The PDK used here is ASAP7 with modified .lib files: the timing, capacitance and power values were changed, while the .lef, .gds and wire RC files are unchanged. All results below are for the modified .lib, and differ from what the original PDK gives.

$ cat config.mk
export PLATFORM = asap7
export DESIGN_NAME = mem_arbiter
export DESIGN_NICKNAME = d
export VERILOG_FILES = /design/src/rtl/mem_arbiter.sv
export SDC_FILE = /design/constraint.sdc
export NUM_CORES = 1
export LEC_CHECK = 0
export BUFFER_PORTS_ARGS = -buffer_cell BUFx4_ASAP7_75t_R
export CAP_MARGIN = 10
export CORE_MARGIN = 1
export CORE_UTILIZATION = 40
export CORNER = TC
export DETAILED_ROUTE_END_ITERATION = 10
export GPL_ROUTABILITY_DRIVEN = 0
export PLACE_DENSITY = 0.62
export SLEW_MARGIN = 20
export SYNTH_ARGS = -nofsm -noshare
export SYNTH_HDL_FRONTEND = slang
export SYNTH_SLANG_ARGS = --single-unit
export TC_NLDM_LIB_FILES = /design/modified/asap7sc7p5t_AO_RVT_TT_nldm_211120.lib /design/modified/asap7sc7p5t_INVBUF_RVT_TT_nldm_220122.lib /design/modified/asap7sc7p5t_OA_RVT_TT_nldm_211120.lib /design/modified/asap7sc7p5t_SIMPLE_RVT_TT_nldm_211120.lib /design/modified/asap7sc7p5t_SEQ_RVT_TT_nldm_220123.lib
$ cat constraint.sdc
# times in ps, capacitances in fF
create_clock -name CLK -period 360 [get_ports CLK]
set_clock_uncertainty 20 [all_clocks]
set_input_delay 0 -clock CLK [delete_from_list [all_inputs] [get_ports CLK]]
set_output_delay 0 -clock CLK [all_outputs]
set_load 5 [all_outputs]
$ cat src/rtl/mem_arbiter.sv
// Arbitrates instruction and data requests onto a single word-wide RAM port; data wins ties.
// Optional MEM_ARBITER_ALIGN_CHECK_EN adds dmem_misalign and rejects misaligned half/word accesses.
module mem_arbiter #(
  parameter int LDST_WIDTH_W = 2
) (
  input  logic                    CLK,
  input  logic                    nRST,
  input  logic                    imem_ren,
  input  logic [31:0]             imem_addr,
  output logic [31:0]             imem_load,
  output logic                    ihit,
  input  logic                    dmem_ren,
  input  logic                    dmem_wen,
  input  logic [31:0]             dmem_addr,
  input  logic [31:0]             dmem_store,
  input  logic [LDST_WIDTH_W-1:0] dmem_width,
  output logic [31:0]             dmem_load,
  output logic                    dhit,
`ifdef MEM_ARBITER_ALIGN_CHECK_EN
  output logic                    dmem_misalign,
`endif
  output logic                    ram_ren,
  output logic                    ram_wen,
  output logic [31:0]             ram_addr,
  output logic [3:0]              ram_byteen,
  output logic [31:0]             ram_store,
  input  logic [31:0]             ram_load,
  input  logic                    ram_ready
);

  // state | meaning
  // IDLE  | waiting for a request; data has priority
  // IACC  | instruction read on RAM, waiting for ram_ready
  // DACC  | data read/write on RAM, waiting for ram_ready
  // IDONE | ihit pulse
  // DDONE | dhit pulse
  typedef enum logic [2:0] {IDLE, IACC, DACC, IDONE, DDONE} state_t;

  state_t      state;
  logic [1:0]  lat_width;
  logic [1:0]  lat_lo;
  logic        lat_write;
  logic        skip;

  function automatic logic [3:0] lane_en(input logic [1:0] w, input logic [1:0] a);
    case (w)
      2'd0:    lane_en = 4'b0001 << a;
      2'd1:    lane_en = a[1] ? 4'b1100 : 4'b0011;
      default: lane_en = 4'b1111;
    endcase
  endfunction

  function automatic logic [31:0] store_rep(input logic [1:0] w, input logic [31:0] s);
    case (w)
      2'd0:    store_rep = {4{s[7:0]}};
      2'd1:    store_rep = {2{s[15:0]}};
      default: store_rep = s;
    endcase
  endfunction

  function automatic logic [31:0] load_sel(input logic [1:0] w, input logic [1:0] a,
                                           input logic [31:0] d);
    case (w)
      2'd0: begin
        case (a)
          2'd0:    load_sel = {24'h0, d[7:0]};
          2'd1:    load_sel = {24'h0, d[15:8]};
          2'd2:    load_sel = {24'h0, d[23:16]};
          default: load_sel = {24'h0, d[31:24]};
        endcase
      end
      2'd1:    load_sel = a[1] ? {16'h0, d[31:16]} : {16'h0, d[15:0]};
      default: load_sel = d;
    endcase
  endfunction

`ifdef MEM_ARBITER_ALIGN_CHECK_EN
  // Width codes 2 and 3 are both word accesses.
  function automatic logic is_misaligned(input logic [1:0] w, input logic [1:0] a);
    is_misaligned = (w == 2'd1 && a[0]) || (w[1] && a != 2'd0);
  endfunction

  assign skip = is_misaligned(dmem_width, dmem_addr[1:0]);
`else
  assign skip = 1'b0;
`endif

  always_ff @(posedge CLK or negedge nRST) begin
    if (!nRST) begin
      state      <= IDLE;
      lat_width  <= 2'd0;
      lat_lo     <= 2'd0;
      lat_write  <= 1'b0;
      ihit       <= 1'b0;
      dhit       <= 1'b0;
      imem_load  <= 32'h0;
      dmem_load  <= 32'h0;
      ram_ren    <= 1'b0;
      ram_wen    <= 1'b0;
      ram_addr   <= 32'h0;
      ram_byteen <= 4'h0;
      ram_store  <= 32'h0;
`ifdef MEM_ARBITER_ALIGN_CHECK_EN
      dmem_misalign <= 1'b0;
`endif
    end else begin
      case (state)
        IDLE: begin
          if (dmem_ren || dmem_wen) begin
            lat_width  <= dmem_width;
            lat_lo     <= dmem_addr[1:0];
            lat_write  <= dmem_wen;
            ram_addr   <= dmem_addr & ~32'd3;
            ram_byteen <= lane_en(dmem_width, dmem_addr[1:0]);
            ram_store  <= store_rep(dmem_width, dmem_store);
            if (skip) begin
              dhit  <= 1'b1;
              state <= DDONE;
`ifdef MEM_ARBITER_ALIGN_CHECK_EN
              dmem_misalign <= 1'b1;
`endif
            end else begin
              ram_ren <= !dmem_wen;
              ram_wen <= dmem_wen;
              state   <= DACC;
            end
          end else if (imem_ren) begin
            ram_addr   <= imem_addr & ~32'd3;
            ram_byteen <= 4'hF;
            ram_store  <= 32'h0;
            ram_ren    <= 1'b1;
            state      <= IACC;
          end
        end
        IACC: begin
          if (ram_ready) begin
            ram_ren   <= 1'b0;
            imem_load <= ram_load;
            ihit      <= 1'b1;
            state     <= IDONE;
          end
        end
        DACC: begin
          if (ram_ready) begin
            ram_ren <= 1'b0;
            ram_wen <= 1'b0;
            if (!lat_write) dmem_load <= load_sel(lat_width, lat_lo, ram_load);
            dhit    <= 1'b1;
            state   <= DDONE;
          end
        end
        IDONE: begin
          ihit  <= 1'b0;
          state <= IDLE;
        end
        DDONE: begin
          dhit  <= 1'b0;
`ifdef MEM_ARBITER_ALIGN_CHECK_EN
          dmem_misalign <= 1'b0;
`endif
          state <= IDLE;
        end
        default: state <= IDLE;
      endcase
    end
  end

endmodule
$ cat asap7_excerpts/config.mk
# From asap7/config.mk (excerpt)
# The design's config.mk overrides what is set with ?=.
export DONT_USE_CELLS          = *x1p*_ASAP7* *xp*_ASAP7*
export DONT_USE_CELLS          += SDF* ICG*
export IO_PLACER_H             ?= M4
export IO_PLACER_V             ?= M5
export MIN_ROUTING_LAYER       ?= M2
export MIN_CLK_ROUTING_LAYER   ?= M4
export MAX_ROUTING_LAYER       ?= M7
$ cat asap7_excerpts/tech.lef
# From asap7/lef/asap7_tech_1x_201209.lef (excerpt)
LAYER M1
  TYPE ROUTING ;
  DIRECTION VERTICAL ;
  PITCH 0.036 ;
  WIDTH 0.018 ;
END M1
LAYER M2
  TYPE ROUTING ;
  DIRECTION HORIZONTAL ;
  WIDTH 0.018 ;
  PITCH 0.045 0.036 ;
END M2
LAYER M3
  TYPE ROUTING ;
  DIRECTION VERTICAL ;
  PITCH 0.036 ;
  WIDTH 0.018 ;
END M3
LAYER M4
  TYPE ROUTING ;
  DIRECTION HORIZONTAL ;
  PITCH 0.048 ;
  WIDTH 0.024 ;
END M4
LAYER M5
  TYPE ROUTING ;
  DIRECTION VERTICAL ;
  PITCH 0.048 ;
  WIDTH 0.024 ;
END M5
LAYER M6
  TYPE ROUTING ;
  DIRECTION HORIZONTAL ;
  PITCH 0.064 ;
  WIDTH 0.032 ;
END M6
LAYER M7
  TYPE ROUTING ;
  DIRECTION VERTICAL ;
  PITCH 0.064 ;
  WIDTH 0.032 ;
  TYPE ROUTING ;
  DIRECTION VERTICAL ;
END M7
# From asap7/lef/asap7sc7p5t_28_R_1x_220121a.lef (excerpt)
SITE asap7sc7p5t
  CLASS CORE ;
  SIZE 0.054 BY 0.270 ;
END asap7sc7p5t
$ cat asap7_excerpts/setRC.tcl
# From asap7/setRC.tcl (excerpt)
# kohm/um and fF/um, for estimates until the routed wires are extracted.
set_layer_rc -layer M2 -resistance 4.62311E-02 -capacitance 1.84542E-01
set_layer_rc -layer M3 -resistance 3.63251E-02 -capacitance 1.53955E-01
set_layer_rc -layer M4 -resistance 2.03083E-02 -capacitance 1.89434E-01
set_layer_rc -layer M5 -resistance 1.93005E-02 -capacitance 1.71593E-01
set_layer_rc -layer M6 -resistance 1.18619E-02 -capacitance 1.76146E-01
set_layer_rc -layer M7 -resistance 1.25311E-02 -capacitance 1.47030E-01
set_wire_rc -signal -resistance 3.23151E-02 -capacitance 1.73323E-01
set_wire_rc -clock -resistance 5.13971E-02 -capacitance 1.44549E-01
$ cat asap7_excerpts/modified/cells.lib
/* Modified .lib (not the original ASAP7 values) */
/* An excerpt, not the whole library; the values are the modified ones that the flow read. Cells:
   for some kinds of gate, the type with the most instances after synthesis (run 1). Some cells of
   the worst setup path after layout (run 1) are included. Some of that path's arcs have their delay
   table, with only the index points near the path's slews and loads. Of an arc's conditions, only
   those that set its delay on the path are kept. Further tables are examples, with their first few
   index points only. All files have the units and conditions of the first. Other cells, attributes
   and tables are omitted. */
/* /design/modified/asap7sc7p5t_AO_RVT_TT_nldm_211120.lib (modified) */
library (asap7sc7p5t_AO_RVT_TT_nldm_211120) {
  delay_model : table_lookup;
  capacitive_load_unit (1,ff);
  leakage_power_unit : "1pW";
  time_unit : "1ps";
  voltage_unit : "1V";
  nom_voltage : 0.7;
  lu_table_template (delay_template_7x7_x1) {
    variable_1 : input_net_transition;
    variable_2 : total_output_net_capacitance;
  }
  power_lut_template (power_template_7x7_x1) {
    variable_1 : input_transition_time;
    variable_2 : total_output_net_capacitance;
  }
  cell (AO21x1_ASAP7_75t_R) {
    area : 0.08748;
    leakage_power () {
      value : 76.4398;
    }
    pin (Y) {
      direction : output;
      function : "(A1 * A2) + (B)";
      max_capacitance : 46.08;
      timing () {
        related_pin : "A1";
        timing_sense : positive_unate;
        timing_type : combinational;
        cell_rise (delay_template_7x7_x1) {
          index_1 ("5, 10, 20");
          index_2 ("0.72, 1.44, 2.88");
          values ( \
            "14.1359, 16.9105, 21.9521", \
            "15.0752, 17.8484, 22.8854", \
            "16.8006, 19.5767, 24.6239" \
          );
        }
      }
      internal_power () {
        related_pin : "B";
        when : "(!A1 * !A2)";
        rise_power (power_template_7x7_x1) {
          index_1 ("5, 10");
          index_2 ("0.72, 1.44, 2.88");
          values ( \
            "0.121286, 0.126151, 0.130134", \
            "0.116294, 0.120884, 0.125014" \
          );
        }
      }
    }
    pin (A1) {
      direction : input;
      capacitance : 0.644989;
    }
    pin (A2) {
      direction : input;
      capacitance : 0.661223;
    }
    pin (B) {
      direction : input;
      capacitance : 0.662055;
    }
  }
}
/* /design/modified/asap7sc7p5t_INVBUF_RVT_TT_nldm_220122.lib (modified) */
library (asap7sc7p5t_INVBUF_RVT_TT_nldm_211120) {
  lu_table_template (delay_template_7x7_x1) {
    variable_1 : input_net_transition;
    variable_2 : total_output_net_capacitance;
  }
  power_lut_template (power_template_7x7_x1) {
    variable_1 : input_transition_time;
    variable_2 : total_output_net_capacitance;
  }
  cell (BUFx2_ASAP7_75t_R) {
    area : 0.0729;
    leakage_power () {
      value : 124.148;
    }
    pin (Y) {
      direction : output;
      function : "A";
      max_capacitance : 92.16;
      timing () {
        related_pin : "A";
        timing_sense : positive_unate;
        timing_type : combinational;
        cell_fall (delay_template_7x7_x1) {
          index_1 ("40, 80");
          index_2 ("1.44, 2.88, 5.76");
          values ( \
            "31.1794, 34.4242, 39.8669", \
            "40.3251, 43.821, 49.5438" \
          );
        }
      }
    }
    pin (A) {
      direction : input;
      capacitance : 0.673192;
    }
  }
  cell (INVx1_ASAP7_75t_R) {
    area : 0.04374;
    leakage_power () {
      value : 45.5313;
    }
    pin (Y) {
      direction : output;
      function : "!A";
      max_capacitance : 46.08;
      timing () {
        related_pin : "A";
        timing_sense : negative_unate;
        timing_type : combinational;
        cell_rise (delay_template_7x7_x1) {
          index_1 ("5, 10, 20");
          index_2 ("0.72, 1.44");
          values ( \
            "4.97315, 7.0857", \
            "6.26354, 8.36345", \
            "8.3471, 10.9934" \
          );
        }
      }
      internal_power () {
        related_pin : "A";
        rise_power (power_template_7x7_x1) {
          index_1 ("5, 10");
          index_2 ("0.72, 1.44");
          values ( \
            "0.158049, 0.162184", \
            "0.151108, 0.155009" \
          );
        }
      }
    }
    pin (A) {
      direction : input;
      capacitance : 0.781109;
    }
  }
}
/* /design/modified/asap7sc7p5t_OA_RVT_TT_nldm_211120.lib (modified) */
library (asap7sc7p5t_OA_RVT_TT_nldm_211120) {
  lu_table_template (delay_template_7x7_x1) {
    variable_1 : input_net_transition;
    variable_2 : total_output_net_capacitance;
  }
  cell (OA21x2_ASAP7_75t_R) {
    area : 0.10206;
    leakage_power () {
      value : 74.6852;
    }
    pin (Y) {
      direction : output;
      function : "(A1 * B) + (A2 * B)";
      max_capacitance : 92.16;
    }
    pin (A1) {
      direction : input;
      capacitance : 0.615699;
    }
    pin (A2) {
      direction : input;
      capacitance : 0.649229;
    }
    pin (B) {
      direction : input;
      capacitance : 0.635646;
    }
  }
  cell (OAI22x1_ASAP7_75t_R) {
    area : 0.1458;
    pin (Y) {
      direction : output;
      function : "(!A1 * !A2) + (!B1 * !B2)";
      max_capacitance : 46.08;
      timing () {
        related_pin : "B1";
        timing_sense : negative_unate;
        timing_type : combinational;
        when : "(A1 * !A2 * !B2)";
        cell_fall (delay_template_7x7_x1) {
          index_1 ("40, 80, 160");
          index_2 ("0.72, 1.44");
          values ( \
            "20.0858, 23.3903", \
            "25.7887, 30.0634", \
            "32.8703, 38.6273" \
          );
        }
      }
    }
    pin (A1) {
      direction : input;
      capacitance : 1.188;
    }
    pin (A2) {
      direction : input;
      capacitance : 1.3411;
    }
    pin (B1) {
      direction : input;
      capacitance : 1.08641;
    }
    pin (B2) {
      direction : input;
      capacitance : 1.24519;
    }
  }
}
/* /design/modified/asap7sc7p5t_SIMPLE_RVT_TT_nldm_211120.lib (modified) */
library (asap7sc7p5t_SIMPLE_RVT_TT_nldm_211120) {
  lu_table_template (delay_template_7x7_x1) {
    variable_1 : input_net_transition;
    variable_2 : total_output_net_capacitance;
  }
  cell (AND3x1_ASAP7_75t_R) {
    area : 0.08748;
    leakage_power () {
      value : 65.494;
    }
    pin (Y) {
      direction : output;
      function : "(A * B * C)";
      max_capacitance : 46.08;
    }
    pin (A) {
      direction : input;
      capacitance : 0.766682;
    }
    pin (B) {
      direction : input;
      capacitance : 0.71892;
    }
    pin (C) {
      direction : input;
      capacitance : 0.717977;
    }
  }
  cell (AND3x2_ASAP7_75t_R) {
    area : 0.10206;
    pin (Y) {
      direction : output;
      function : "(A * B * C)";
      max_capacitance : 92.16;
      timing () {
        related_pin : "B";
        timing_sense : positive_unate;
        timing_type : combinational;
        cell_fall (delay_template_7x7_x1) {
          index_1 ("40, 80, 160");
          index_2 ("2.88, 5.76");
          values ( \
            "22.7362, 26.4763", \
            "28.877, 32.7551", \
            "37.1735, 41.3185" \
          );
        }
      }
    }
    pin (A) {
      direction : input;
      capacitance : 0.767595;
    }
    pin (B) {
      direction : input;
      capacitance : 0.716047;
    }
    pin (C) {
      direction : input;
      capacitance : 0.759348;
    }
  }
  cell (NAND2x1_ASAP7_75t_R) {
    area : 0.08748;
    leakage_power () {
      value : 45.6178;
    }
    pin (Y) {
      direction : output;
      function : "(!A) + (!B)";
      max_capacitance : 46.08;
      timing () {
        related_pin : "A";
        timing_sense : negative_unate;
        timing_type : combinational;
        cell_rise (delay_template_7x7_x1) {
          index_1 ("40, 80");
          index_2 ("11.52, 23.04");
          values ( \
            "71.6003, 120.901", \
            "88.1571, 136.836" \
          );
        }
      }
    }
    pin (A) {
      direction : input;
      capacitance : 1.36645;
    }
    pin (B) {
      direction : input;
      capacitance : 1.36666;
    }
  }
  cell (NOR2x1_ASAP7_75t_R) {
    area : 0.08748;
    leakage_power () {
      value : 42.6727;
    }
    pin (Y) {
      direction : output;
      function : "(!A * !B)";
      max_capacitance : 46.08;
      timing () {
        related_pin : "A";
        timing_sense : negative_unate;
        timing_type : combinational;
        cell_rise (delay_template_7x7_x1) {
          index_1 ("5, 10");
          index_2 ("0.72, 1.44, 2.88");
          values ( \
            "7.21701, 9.39869, 13.6966", \
            "8.38622, 10.5851, 14.9054" \
          );
        }
      }
    }
    pin (A) {
      direction : input;
      capacitance : 1.14155;
    }
    pin (B) {
      direction : input;
      capacitance : 1.15959;
    }
  }
  cell (OR3x1_ASAP7_75t_R) {
    area : 0.08748;
    leakage_power () {
      value : 81.0049;
    }
    pin (Y) {
      direction : output;
      function : "(A) + (B) + (C)";
      max_capacitance : 46.08;
      timing () {
        related_pin : "A";
        timing_sense : positive_unate;
        timing_type : combinational;
        cell_rise (delay_template_7x7_x1) {
          index_1 ("5, 10");
          index_2 ("0.72, 1.44");
          values ( \
            "15.4335, 18.9834", \
            "17.3773, 20.9205" \
          );
        }
      }
    }
    pin (A) {
      direction : input;
      capacitance : 0.822198;
    }
    pin (B) {
      direction : input;
      capacitance : 0.768756;
    }
    pin (C) {
      direction : input;
      capacitance : 0.769154;
    }
  }
  cell (TIEHIx1_ASAP7_75t_R) {
    area : 0.04374;
    leakage_power () {
      value : 0.482258;
    }
    pin (H) {
      direction : output;
      function : "1";
    }
  }
  cell (XOR2x2_ASAP7_75t_R) {
    area : 0.16038;
    leakage_power () {
      value : 100.504;
    }
    pin (Y) {
      direction : output;
      function : "(A * !B) + (!A * B)";
      max_capacitance : 92.16;
      timing () {
        related_pin : "A";
        timing_sense : positive_unate;
        timing_type : combinational;
        when : "!B";
        cell_rise (delay_template_7x7_x1) {
          index_1 ("5, 10");
          index_2 ("1.44, 2.88, 5.76");
          values ( \
            "17.022, 19.9089, 24.8565", \
            "17.9134, 20.7983, 25.7458" \
          );
        }
      }
    }
    pin (A) {
      direction : input;
      capacitance : 1.07738;
    }
    pin (B) {
      direction : input;
      capacitance : 1.13728;
    }
  }
}
/* /design/modified/asap7sc7p5t_SEQ_RVT_TT_nldm_220123.lib (modified) */
library (asap7sc7p5t_SEQ_RVT_TT_nldm_220123) {
  lu_table_template (delay_template_7x7) {
    variable_1 : input_net_transition;
    variable_2 : total_output_net_capacitance;
  }
  power_lut_template (passive_power_template_7x1) {
    variable_1 : input_transition_time;
  }
  cell (DFFASRHQNx1_ASAP7_75t_R) {
    area : 0.37908;
    leakage_power () {
      value : 239.501;
    }
    pin (QN) {
      direction : output;
      function : "IQN";
      max_capacitance : 46.08;
      timing () {
        related_pin : "CLK";
        timing_sense : non_unate;
        timing_type : rising_edge;
        cell_fall (delay_template_7x7) {
          index_1 ("10, 20, 40");
          index_2 ("2.88, 5.76");
          values ( \
            "68.9454, 82.3745", \
            "72.3062, 85.7377", \
            "77.9739, 91.4094" \
          );
        }
      }
    }
    pin (CLK) {
      direction : input;
      capacitance : 0.486044;
      internal_power () {
        when : "(!D * !RESETN * !SETN * !QN)";
        rise_power (passive_power_template_7x1) {
          index_1 ("5, 10");
          values ( \
            "0.296386, 0.29316" \
          );
        }
      }
    }
    pin (D) {
      direction : input;
      capacitance : 0.589763;
    }
    pin (RESETN) {
      direction : input;
      capacitance : 0.776779;
    }
    pin (SETN) {
      direction : input;
      capacitance : 1.13342;
    }
    ff (IQN,IQNN) {
      clear : "!SETN";
      clocked_on : "CLK";
      next_state : "!D";
      preset : "!RESETN";
    }
  }
}
(results with the modified .lib)
# Word-level counts from Yosys, hierarchy flattened
# Cells that the tools add are included.
[word_totals]
regBits = 144
in_bits = 136
out_inout_bits = 136
wordCells = 75
[classes]
eq_ne = 13
n_shift = 1
n_mux = 26
bitwise_logic = 1
reduce_logical = 21
[op_table]
columns = ["cell", "n"]
rows = [
  ["$mux 32", 4],
  ["$pmux 32 s2", 2],
  ["$pmux 8 s3", 1],
  ["$mux 16", 1],
  ["$mux 3", 4],
  ["$mux 4", 3],
  ["$reduce_and 3->1", 4],
  ["$reduce_and 2->1", 5],
  ["$reduce_bool 2->1", 5],
  ["$pmux 3 s3", 1],
  ["$pmux 1 s2", 4],
  ["$pmux 4 s2", 1],
  ["$eq 2x1->1 const B", 3],
  ["$eq 3x2->1 const B", 2],
  ["$logic_not 2->1", 3],
  ["$ne 2x2->1 const B", 3],
  ["$mux 1", 5],
  ["$shl 1x2->4 const A", 1],
  ["$eq 3x1->1 const B", 1],
  ["$eq 3x3->1 const B", 1],
  ["$logic_not 3->1", 1],
  ["$ne 3x3->1 const B", 1],
  ["$eq 2x2->1 const B", 1],
  ["$ne 2x1->1 const B", 1],
  ["4 further kinds", 4],
]

# Logic depth before layout (Yosys ltp)
# Gate-level depths: netlist (run 1).
[logic_depth]
depth_word = 4
ltp_mapped = 7
ltp_nobuf = 4

# Worst setup path before layout (run 1)
# No wires, ideal clock.
[synth_path]
path_kind = "register to register"
from = "register state[0]"
to = "register dmem_load[0]"
setup_ps = 21.2
arrival_time_ps = 240.3
required_time_ps = 318.8
setup_slack_ps = 78.5
path_stages_with_launch = 7
n_path_buf = 2
period_less_slack_ps = 281.5
path_cell_list = "DFFASRHQNx1 -> BUFx6f -> NAND2x2 -> OR4x2 -> BUFx6f -> NAND2x1 -> OA31x2"
[synth_via]
elab_chain_len = 2
[synth_rtl]
columns = ["element", "line_no", "source"]
rows = [
  ["from (decl)", "39", "state_t state;"],
  ["from (signal assigned)", "90", "state <= IDLE;"],
  ["from (signal assigned)", "118", "state <= DDONE;"],
  ["from (signal assigned)", "125", "state <= DACC;"],
  ["$eq 3x2->1", "107", "case (state)"],
  ["$reduce_and 3->1 (no line)", "--", ""],
  ["to (signal assigned)", "147", "if (!lat_write) dmem_load <= load_sel(lat_width, lat_lo, ram_load);"],
  ["to (decl)", "17", "output logic [31:0] dmem_load,"],
]
# No other way between the ends.
# A chain may end at the register's enable or synchronous reset.

# Worst setup path after layout (run 1)
[layout_path]
from = "register state[0]"
to = "register ram_store[29]"
[layout_via]
elab_chain_len = 2
[layout_rtl]
columns = ["element", "line_no", "source"]
rows = [
  ["$logic_not 3->1", "107", ""],
  ["$reduce_and 2->1 (no line)", "--", ""],
  ["to (signal assigned)", "115", "ram_store <= store_rep(dmem_width, dmem_store);"],
  ["to (decl)", "26", "output logic [31:0] ram_store,"],
]
# No other way between the ends.

# The excerpt's cells in the synthesized netlist (run 1)
[synth_cells_by_type]
columns = ["lib_cell", "n", "area_um2"]
rows = [
  ["INVx1", 168, 7.348],
  ["DFFASRHQNx1", 142, 53.829],
  ["AO21x1", 128, 11.197],
  ["OA21x2", 56, 5.715],
  ["BUFx2", 45, 3.280],
  ["NOR2x1", 35, 3.062],
  ["OR3x1", 35, 3.062],
  ["AND3x1", 26, 2.274],
  ["NAND2x1", 17, 1.487],
  ["OAI22x1", 8, 1.166],
  ["XOR2x2", 1, 0.160],
  ["AND3x2", 1, 0.102],
  ["TIEHIx1", 1, 0.044],
  ["types not in the excerpt (25)", 147, 16.971],
  ["total", 810, 109.700],
]

# Cell delays on the worst setup path of the routed design (run 1)
# Loads are pin plus wire capacitance. Wire resistance can move a delay away from a plain table lookup.
[layout_launch]
path_kind = "register to register"
launch_clk_at_ps = 94.3
[layout_arcs]
columns = ["lib_cell", "pins", "edges", "input_wire_delay_ps", "input_slew_ps", "fanout", "load_fF", "arc_delay_ps"]
rows = [
  ["DFFASRHQNx1", "CLK -> QN", "rise -> fall", 0.0, 16.3, 3, 4.46, 78.3],
  ["AND3x2", "B -> Y", "fall -> fall", 0.3, 50.7, 3, 3.13, 24.5],
  ["BUFx3", "A -> Y", "fall -> fall", 0.3, 11.6, 31, 24.24, 40.0],
  ["NAND2x1", "A -> Y", "fall -> rise", 12.7, 78.0, 14, 14.79, 100.4],
  ["OAI22x1", "B1 -> Y", "rise -> fall", 1.2, 158.8, 1, 1.11, 35.9],
  ["BUFx2", "A -> Y", "fall -> fall", 0.1, 41.4, 1, 0.73, 29.9],
]
[layout_path_end]
arrival_time_ps = 417.8
required_time_ps = 427.1
setup_slack_ps = 9.3

(results with the modified .lib)
==> impl_metrics.csv, run 1 <==
group,metric,value,unit
outcome,run_status,"finished, violations left",
outcome,violations,"negative hold slack",
pwr,p_leak,0.127,µW
floorplanning,rows,61,
timing,max_clock_freq,2850,MHz
min_path,hold_path_class,"in -> reg",
yosys,synth_flop_cell,"DFFASRHQNx1",
floorplanning,initial_core_util,40.3,%
worst_setup_path,critPathKind,"reg -> reg",
timing,post-route-min-period,351,ps
yosys,ys_seq_elements,142,
timing,hold_viol,22,
floorplanning,ios,272,
min_path,hold_depth,6,
pwr,power_density,18400,nW/µm²
timing,setup_viol,0,
timing,maxSlewViolCount,0,
place,dpl_cell_area,144,µm²
worst_setup_path,reg2reg_depth,5,
layout,synthToLayoutAreaGrowth,75.5,%
clock_tree,numCtsBuffers,17,
routing,dr.pass1.iters,4,
yosys,avgSynthCellArea,0.135,µm²
routing,wl,3550,µm
layout,regArea,53.8,µm²
timing,period_share,97.4,%
worst_setup_path,required,427,ps
yosys,synth_cell_types,38,
worst_setup_path,cp_max_fo,31,
worst_setup_path,r2r-end,"ram_store[29]",
worst_setup_path,rrSetupSlack,9,ps
timing,relSlewSlack,50.3,%
layout,antennaDiodeCount,0,
layout,final_area,192,µm²
layout,multi_input_area,43.7,µm²
floorplanning,die-area,344,µm²
pwr,vdd_drop_max,10.3,mV
yosys,synth_cells,810,
clock_tree,clockBufferDepth,2,
yosys,syn_area,110,µm²
yosys,async_reset_ff_share,100,%
global_routing,grt_max_degree,65,
clock_tree,clkTransAtPathRegs,18,ps
clock_tree,cts_sinks,142,
global_routing,grt_pass1_vias,9626,
worst_setup_path,crit_path_end_kind,"register",
min_path,hp-start,"imem_addr[25]",
place,io_buffers,267,
worst_setup_path,start_kind,"register",
global_routing,grt-ovfl-total,0,
routing,drt_iter0_drc,260,
routing,vias,11626,
layout,drive_gt1_share,58.4,%
timing,tightest_slew,159,ps
floorplanning,fp.dieW,18.6,µm
global_routing,grt_pass1_wl,4880,µm
routing,remaining_drc_errors,0,
global_routing,grt_usage,11.1,%
yosys,seq_area_frac_synth,49.1,%
worst_setup_path,worstPathArrival,418,ps
layout,fill_cells,1391,
clock_tree,clk_latency,96,ps
routing,detail-route-antenna-nets,0,
worst_setup_path,r2r-start,"state[0]",
timing,setup_tns,0,ps
place,hpwl,2150,µm
min_path,hold_end,"ram_addr[25]",
floorplanning,die_y,18.6,µm
timing,holdWs,-8.65,ps
floorplanning,core,272,µm²
timing,rsz0062_at_grt,"false",
clock_tree,cts_max_level,4,
clock_tree,root_buffer,"BUFx4",
yosys,synth_warnings,1,
flow_run,maxCapViolations,0,
routing,routedWlPerCell,1.84,µm
clock_tree,cts_tree,"done",
routing,viasPerCell,6.03,
layout,nets,1931,
Yosys cell counts (all sizes together), types with 3 or more instances:
library cell | count | area (µm²)
INV | 168 | 7.35
DFFASRHQN | 142 | 53.8
AO21 | 128 | 11.2
BUF | 58 | 4.71
OA21 | 56 | 5.72
NOR2 | 35 | 3.06
OR3 | 35 | 3.06
OR2 | 32 | 2.89
AND3 | 27 | 2.38
AO32 | 25 | 2.92
AND2 | 24 | 2.10
NAND2 | 18 | 1.63
OA211 | 14 | 1.63
AO221 | 8 | 1.17
OAI22 | 8 | 1.17
AO31 | 6 | 1.40
OA22 | 5 | 0.729
OR4 | 3 | 0.321
state kept, by name, summed over array words and instances (netlist names), 2 cells and up:
name,flops
dmem_load,32
imem_load,32
ram_store,32
ram_addr,30
ram_byteen,4
state,3
lat_lo,2
lat_width,2
through the flow:
step / util (%) / cells / setup WS [ps] / power (µW)
2_1_floorplan: - / 952 / 78.5 / 2210
3_3_place_gp: 53.0 / 1306 / 39.8 / 2720
3_5_place_dp: 53.0 / 1306 / 37.8 / 2730
4_1_cts: 61.9 / 1605 / 22.0 / 3320
5_1_grt: 70.7 / 1929 / 2.52 / 3650
6_report: 70.7 / 1929 / 9.30 / 3540
layer usage:
layer	wire, µm	global-route usage (%)
M6	3	0
M5	132	3.44
M7	0	0
M2	1180	23.8
M3	1800	22.2
M4	435	5.25
cell usage in the layout, fill, tap and decap left out, types with 3 or more instances in the layout:
| cell | instances |
|---|---|
| NOR2x1 | 35 |
| INVx4 | 3 |
| AO21x1 | 128 |
| BUFx10 | 17 |
| OA211x2 | 14 |
| AND2x2 | 24 |
| BUFx4 | 268 |
| OR3x1 | 35 |
| OR2x2 | 31 |
| AO32x1 | 25 |
| AND3x1 | 26 |
| INVx1 | 168 |
| NAND2x1 | 17 |
| BUFx3 | 18 |
| TIEHIx1 | 142 |
| BUFx2 | 590 |
| OAI22x1 | 8 |
| INVx3 | 7 |
| AO221x1 | 8 |
| DFFASRHQNx1 | 142 |
| OA22x2 | 5 |
| BUFx6f | 4 |
| AO31x2 | 6 |
| OA21x2 | 56 |
power by group:
| part | switching, µW | leakage [µW] | internal [µW] | total, µW |
|---|---|---|---|---|
| logic | 1070 | 0.101 | 1030 | 2110 |
| clock network | 218 | 0.00566 | 209 | 428 |
| registers | 139 | 0.0209 | 870 | 1010 |
layout make-up:
cell class	count	share of cell area [%]
sequential	142	28.0
tie	144	3.27
timing repair buffer	882	38.1
clock inverter	13	0.538
tap	122	1.85
clock buffer	18	1.79
inverter	168	3.82
multi-input combinational	440	22.7
logic make-up (layout without fill, tap and decap cells):
| kind of cell | after synthesis | in the layout | share of synthesized area, % |
|---|---|---|---|
| AO/OA/AOI/OAI | 261 | 261 | 25.2 |
| XOR/XNOR | 1 | 1 | 0.146 |
| buffers and inverters | 226 | 1081 | 11.0 |
| flip-flops | 142 | 142 | 49.1 |
| other | 2 | 144 | 0.0797 |
| AND/OR/NAND/NOR | 178 | 178 | 14.5 |
worst max-delay path, cell delays in order, from the launching register on:
cell         delay [ps]
DFFASRHQNx1          78
AND3x2               25
BUFx3                40
NAND2x1             100
OAI22x1              36
BUFx2                30
timing repair:
item,4_1_cts,5_1_grt
setup buffers,0,0
hold buffers,268,322
hold endpoints to repair,284,115
how the worst max path moves through the flow:
stage	cells after the start	slack, ps	to	start
final	5	9	ram_store[29]	state[0]
after global routing	5	3	ram_store[29]	state[0]
after CTS	5	22	lat_lo[0]	state[0]
after detailed placement	4	38	ram_wen	state[0]
after global placement	4	40	ram_wen	state[0]
after floorplan	6	79	dmem_load[0]	state[0]
No activity file was read; power rests on OpenSTA's default activity.
==> inputs of run 2 (changes only) <==
Settings changed: CORE_ASPECT_RATIO from default to 0.7, RECOVER_POWER from default to 50.
(results with the modified .lib)
==> impl_metrics.csv, run 2 (synthesis gave the netlist of run 1 again) <==
group,metric,value,unit
outcome,run_status,"finished, violations left",
worst_setup_path,cp_max_fo,24,
layout,final_common_cell,"BUFx2",
global_routing,grt-ovfl-total,0,
worst_setup_path,start_kind,"register",
worst_setup_path,reg2reg_depth,7,
clock_tree,cts_setup_buffers,0,
min_path,hp-start,"imem_addr[3]",
worst_setup_path,critPathKind,"reg -> reg",
timing,period_share,90.7,%
timing,setup_tns,0,ps
routing,viasPerCell,6.24,
clock_tree,cts_sinks,142,
timing,relSlewSlack,42.4,%
place,io_buffers,267,
floorplanning,die_y,15.9,µm
floorplanning,fp.dieW,21.8,µm
worst_setup_path,crit_path_end_kind,"register",
routing,vias,11922,
pwr,vdd_drop_max,5.24,mV
timing,rsz0062_at_grt,"false",
layout,fin_cells,1910,
place,placed_cells,1290,
layout,fill_cells,1428,
pwr,p_leak,0.127,µW
layout,reg.largest.list,"dmem_load (32), imem_load (32), ram_store (32)",
routing,dr.pass1.iters,4,
floorplanning,ios,272,
timing,maxSlewViolCount,0,
timing,tightest_slew,184,ps
layout,final_cell_mix,"592 x BUFx2, 268 x BUFx4, 168 x INVx1",
layout,nets,1931,
clock_tree,numCtsBuffers,17,
global_routing,grt_usage,11.8,%
pwr,p_total,3560,µW
layout,antennaDiodeCount,0,
clock_tree,cts_tree,"done",
timing,post-route-min-period,326,ps
worst_setup_path,required,428,ps
min_path,hold_path_class,"in -> reg",
place,hpwl,2270,µm
timing,hold_viol,26,
global_routing,grt_pass1_vias,9680,
global_routing,grt_max_degree,51,
clock_tree,clkTransAtPathRegs,19,ps
global_routing,gr-max-usage-layer,"M2",
global_routing,grt_pass1_wl,5120,µm
timing,setup_viol,0,
pwr,power_density,18600,nW/µm²
clock_tree,root_buffer,"BUFx4",
global_routing,use_m4,5.97,%
min_path,hold_depth,6,
clock_tree,ctsHoldBuffers,267,
routing,drt_iter0_drc,262,
layout,drive_gt1_share,58.5,%
floorplanning,core,272,µm²
layout,layout.core_utilization,70.4,%
timing,max_clock_freq,3060,MHz
outcome,violations,"negative hold slack",
worst_setup_path,rrSetupSlack,34,ps
flow_run,maxCapViolations,0,
layout,synthToLayoutAreaGrowth,74.6,%
timing,holdWs,-9.06,ps
worst_setup_path,worstPathArrival,395,ps
worst_setup_path,r2r-start,"state[0]",
global_routing,m2_usage,28.4,%
floorplanning,die-area,346,µm²
clock_tree,clockBufferDepth,2,
routing,detail-route-antenna-nets,0,
worst_setup_path,r2r-end,"dmem_load[7]",
global_routing,grt_util_m3,20.4,%
routing,wl,3720,µm
clock_tree,cts_resized,0,
clock_tree,clk_latency,96,ps
min_path,hold_end,"ram_addr[3]",
floorplanning,rows,51,
routing,remaining_drc_errors,0,
clock_tree,cts_max_level,4,
floorplanning,initial_core_util,40.3,%
routing,routedWlPerCell,1.95,µm
==> run 2: per-stage QoR <==
stage	cell area [µm²]	worst slack [ps]
after floorplan	116	78.5
after global placement	144	57.8
after detailed placement	144	54.8
after CTS	168	34.0
after global routing	192	19.4
final	192	33.5
==> run 2: area by class of cell <==
type / instances / area (µm²) / area share (%)
timing repair buffer: 882 / 72.6 / 37.9
sequential: 142 / 53.8 / 28.1
multi-input combinational: 440 / 43.7 / 22.8
inverter: 168 / 7.35 / 3.84
tie: 144 / 6.30 / 3.29
clock buffer: 20 / 3.79 / 1.98
tap: 102 / 2.97 / 1.55
clock inverter: 12 / 0.948 / 0.495
==> run 2: routing by layer <==
layer / vias up / routed length, µm
M5: 4 / 151
M4: 180 / 560
M6: 0 / 3
M2: 6290 / 1300
M3: 965 / 1700
M7: - / 0
M1: 4483 / -
==> run 2: worst max-delay path, stage by stage (launching register included) <==
cell         delay [ps]
DFFASRHQNx1          78
NAND2x2              19
OR4x2                83
BUFx6f               44
AOI221x1             17
BUFx2                23
AOI22x1               9
BUFx2                21
==> run 2: where the power goes <==
| part | internal [µW] | switching [µW] |
|---|---|---|
| Combinational | 1030 | 1080 |
| Clock | 225 | 219 |
| Sequential | 870 | 138 |
==> run 2: worst max-delay path by stage <==
stage	slack, ps	depth (start not counted)	startpoint	endpoint
after floorplan	79	6	state[0]	dmem_load[0]
after global placement	58	5	state[0]	dmem_load[14]
after detailed placement	55	5	state[0]	dmem_load[14]
after CTS	34	7	state[0]	dmem_load[7]
after global routing	19	7	state[0]	dmem_load[7]
final	34	7	state[0]	dmem_load[7]
==> inputs of run 3 (changes only) <==
Settings changed: CORE_ASPECT_RATIO 0.7 to default.
(results with the modified .lib)
==> impl_metrics.csv, run 3 (synthesis gave the netlist of run 1 again) <==
group,metric,value,unit
outcome,run_status,"finished, violations left",
outcome,violations,"negative hold slack",
floorplanning,core,272,µm²
flow_run,maxCapViolations,0,
layout,nets,1931,
floorplanning,initial_core_util,40.3,%
worst_setup_path,worstPathArrival,418,ps
timing,post-route-min-period,351,ps
place,io_buffers,267,
layout,antennaDiodeCount,0,
min_path,hold_path_class,"in -> reg",
routing,wl,3550,µm
worst_setup_path,path_cells,"AND3x2 > BUFx3 > NAND2x1 > OAI22x1 > BUFx2",
floorplanning,rows,61,
layout,synthToLayoutAreaGrowth,74.9,%
timing,maxSlewViolCount,0,
global_routing,grt_pass1_vias,9626,
timing,period_share,97.5,%
worst_setup_path,cp_max_fo,31,
global_routing,grt_pass1_wl,4880,µm
timing,hold_viol,22,
timing,holdWs,-7.95,ps
routing,remaining_drc_errors,0,
layout,fill_cells,1401,
pwr,vdd_drop_max,10.3,mV
place,placed_cells,1306,
global_routing,grt_max_degree,65,
worst_setup_path,cpPeakStageDelay,101,ps
layout,final_common_cell,"BUFx2",
clock_tree,clkTransAtPathRegs,17,ps
worst_setup_path,start_kind,"register",
timing,max_clock_freq,2850,MHz
timing,setup_tns,0,ps
worst_setup_path,crit_path_end_kind,"register",
clock_tree,cts_max_level,4,
routing,drt_iter0_drc,250,
layout,fin_cells,1929,
routing,detail-route-antenna-nets,0,
routing,dr.pass1.iters,4,
layout,final_cell_mix,"595 x BUFx2, 269 x BUFx4, 168 x INVx1",
layout,drive_gt1_share,58.4,%
floorplanning,die_y,18.6,µm
timing,relSlewSlack,6.29,%
layout,reg.largest.list,"dmem_load (32), imem_load (32), ram_store (32)",
pwr,p_leak,0.126,µW
floorplanning,die-area,344,µm²
clock_tree,clk_latency,96,ps
floorplanning,fp.dieW,18.6,µm
floorplanning,ios,272,
clock_tree,cts_tree,"done",
global_routing,grt-ovfl-total,0,
routing,vias,11632,
timing,setup_viol,0,
worst_setup_path,critPathKind,"reg -> reg",
clock_tree,cts_sinks,142,
timing,tightest_slew,300,ps
clock_tree,numCtsBuffers,17,
global_routing,grt_usage,11.1,%
worst_setup_path,crit_buf_inv,2,
worst_setup_path,crit_slowest_cell,"NAND2x1",
clock_tree,clockBufferDepth,2,
pwr,power_density,18500,nW/µm²
place,hpwl,2150,µm
timing,rsz0062_at_grt,"false",
routing,routedWlPerCell,1.84,µm
routing,viasPerCell,6.03,
worst_setup_path,required,427,ps
clock_tree,root_buffer,"BUFx4",
worst_setup_path,crit_family,"simple AND/OR/NAND/NOR gates",
run 3: changes by cell type in the layout (fill, tap and decap cells not counted), sizes merged:
cell,change
BUF,-2
INV,+1
run 3: stage by stage:
stage          area, µm²  util (%)  total power (µW)  worst slack, ps
4_1_cts              168      61.9              3320             22.0
2_1_floorplan        116         -              2210             78.5
6_report             192      70.5              3540             8.90
3_5_place_dp         144      53.0              2730             37.8
5_1_grt              192      70.5              3650             2.52
3_3_place_gp         144      53.0              2720             39.8
run 3: final cells by class:
type / count / area [µm²] / area share [%]
clock buffer: 18 / 3.44 / 1.79
tie: 144 / 6.30 / 3.28
inverter: 168 / 7.35 / 3.83
sequential: 142 / 53.8 / 28.1
clock inverter: 13 / 1.04 / 0.540
tap: 122 / 3.56 / 1.85
timing repair buffer: 882 / 72.6 / 37.8
multi-input combinational: 440 / 43.7 / 22.8
run 3: worst paths after layout:
path	from	to	slack, ps	cells past startpoint
setup / recovery	state[0]	ram_store[29]	9	5
hold / removal	imem_addr[25]	ram_addr[25]	-8	6
setup reg to reg	state[0]	ram_store[29]	9	5
hold reg to reg	dmem_load[6]	dmem_load[6]	39	1
max in group asynchronous	nRST	ram_addr[13]	127	10
min in group asynchronous	nRST	dmem_load[19]	12	8
run 3: worst min-delay path, stage by stage:
cell	delay, ps
BUFx4	20
OR3x1	17
AO21x1	15
BUFx2	17
OA21x2	21
BUFx2	17
run 3: what timing repair did:
item	in CTS	in global routing
setup buffers	0	0
hold endpoints to repair	284	115
hold buffers	268	322
run 3: per-layer routing:
metal / wire length [µm] / part of all wire (%) / up-vias / GRT usage (%)
M7: 0 / 0 / - / 0
M3: 1810 / 51 / 829 / 22.2
M5: 136 / 3.8 / 0 / 3.44
M2: 1160 / 33 / 6153 / 23.8
M4: 445 / 13 / 168 / 5.25
M1: - / - / 4482 / -
M6: 0 / 0 / 0 / 0
run 3: where the power goes:
group	leakage [µW]	total (µW)	switching, µW	internal (µW)
Clock	0.00566	427	218	209
Combinational	0.0997	2100	1070	1030
Sequential	0.0209	1010	139	870
Total	0.126	3540	1430	2110
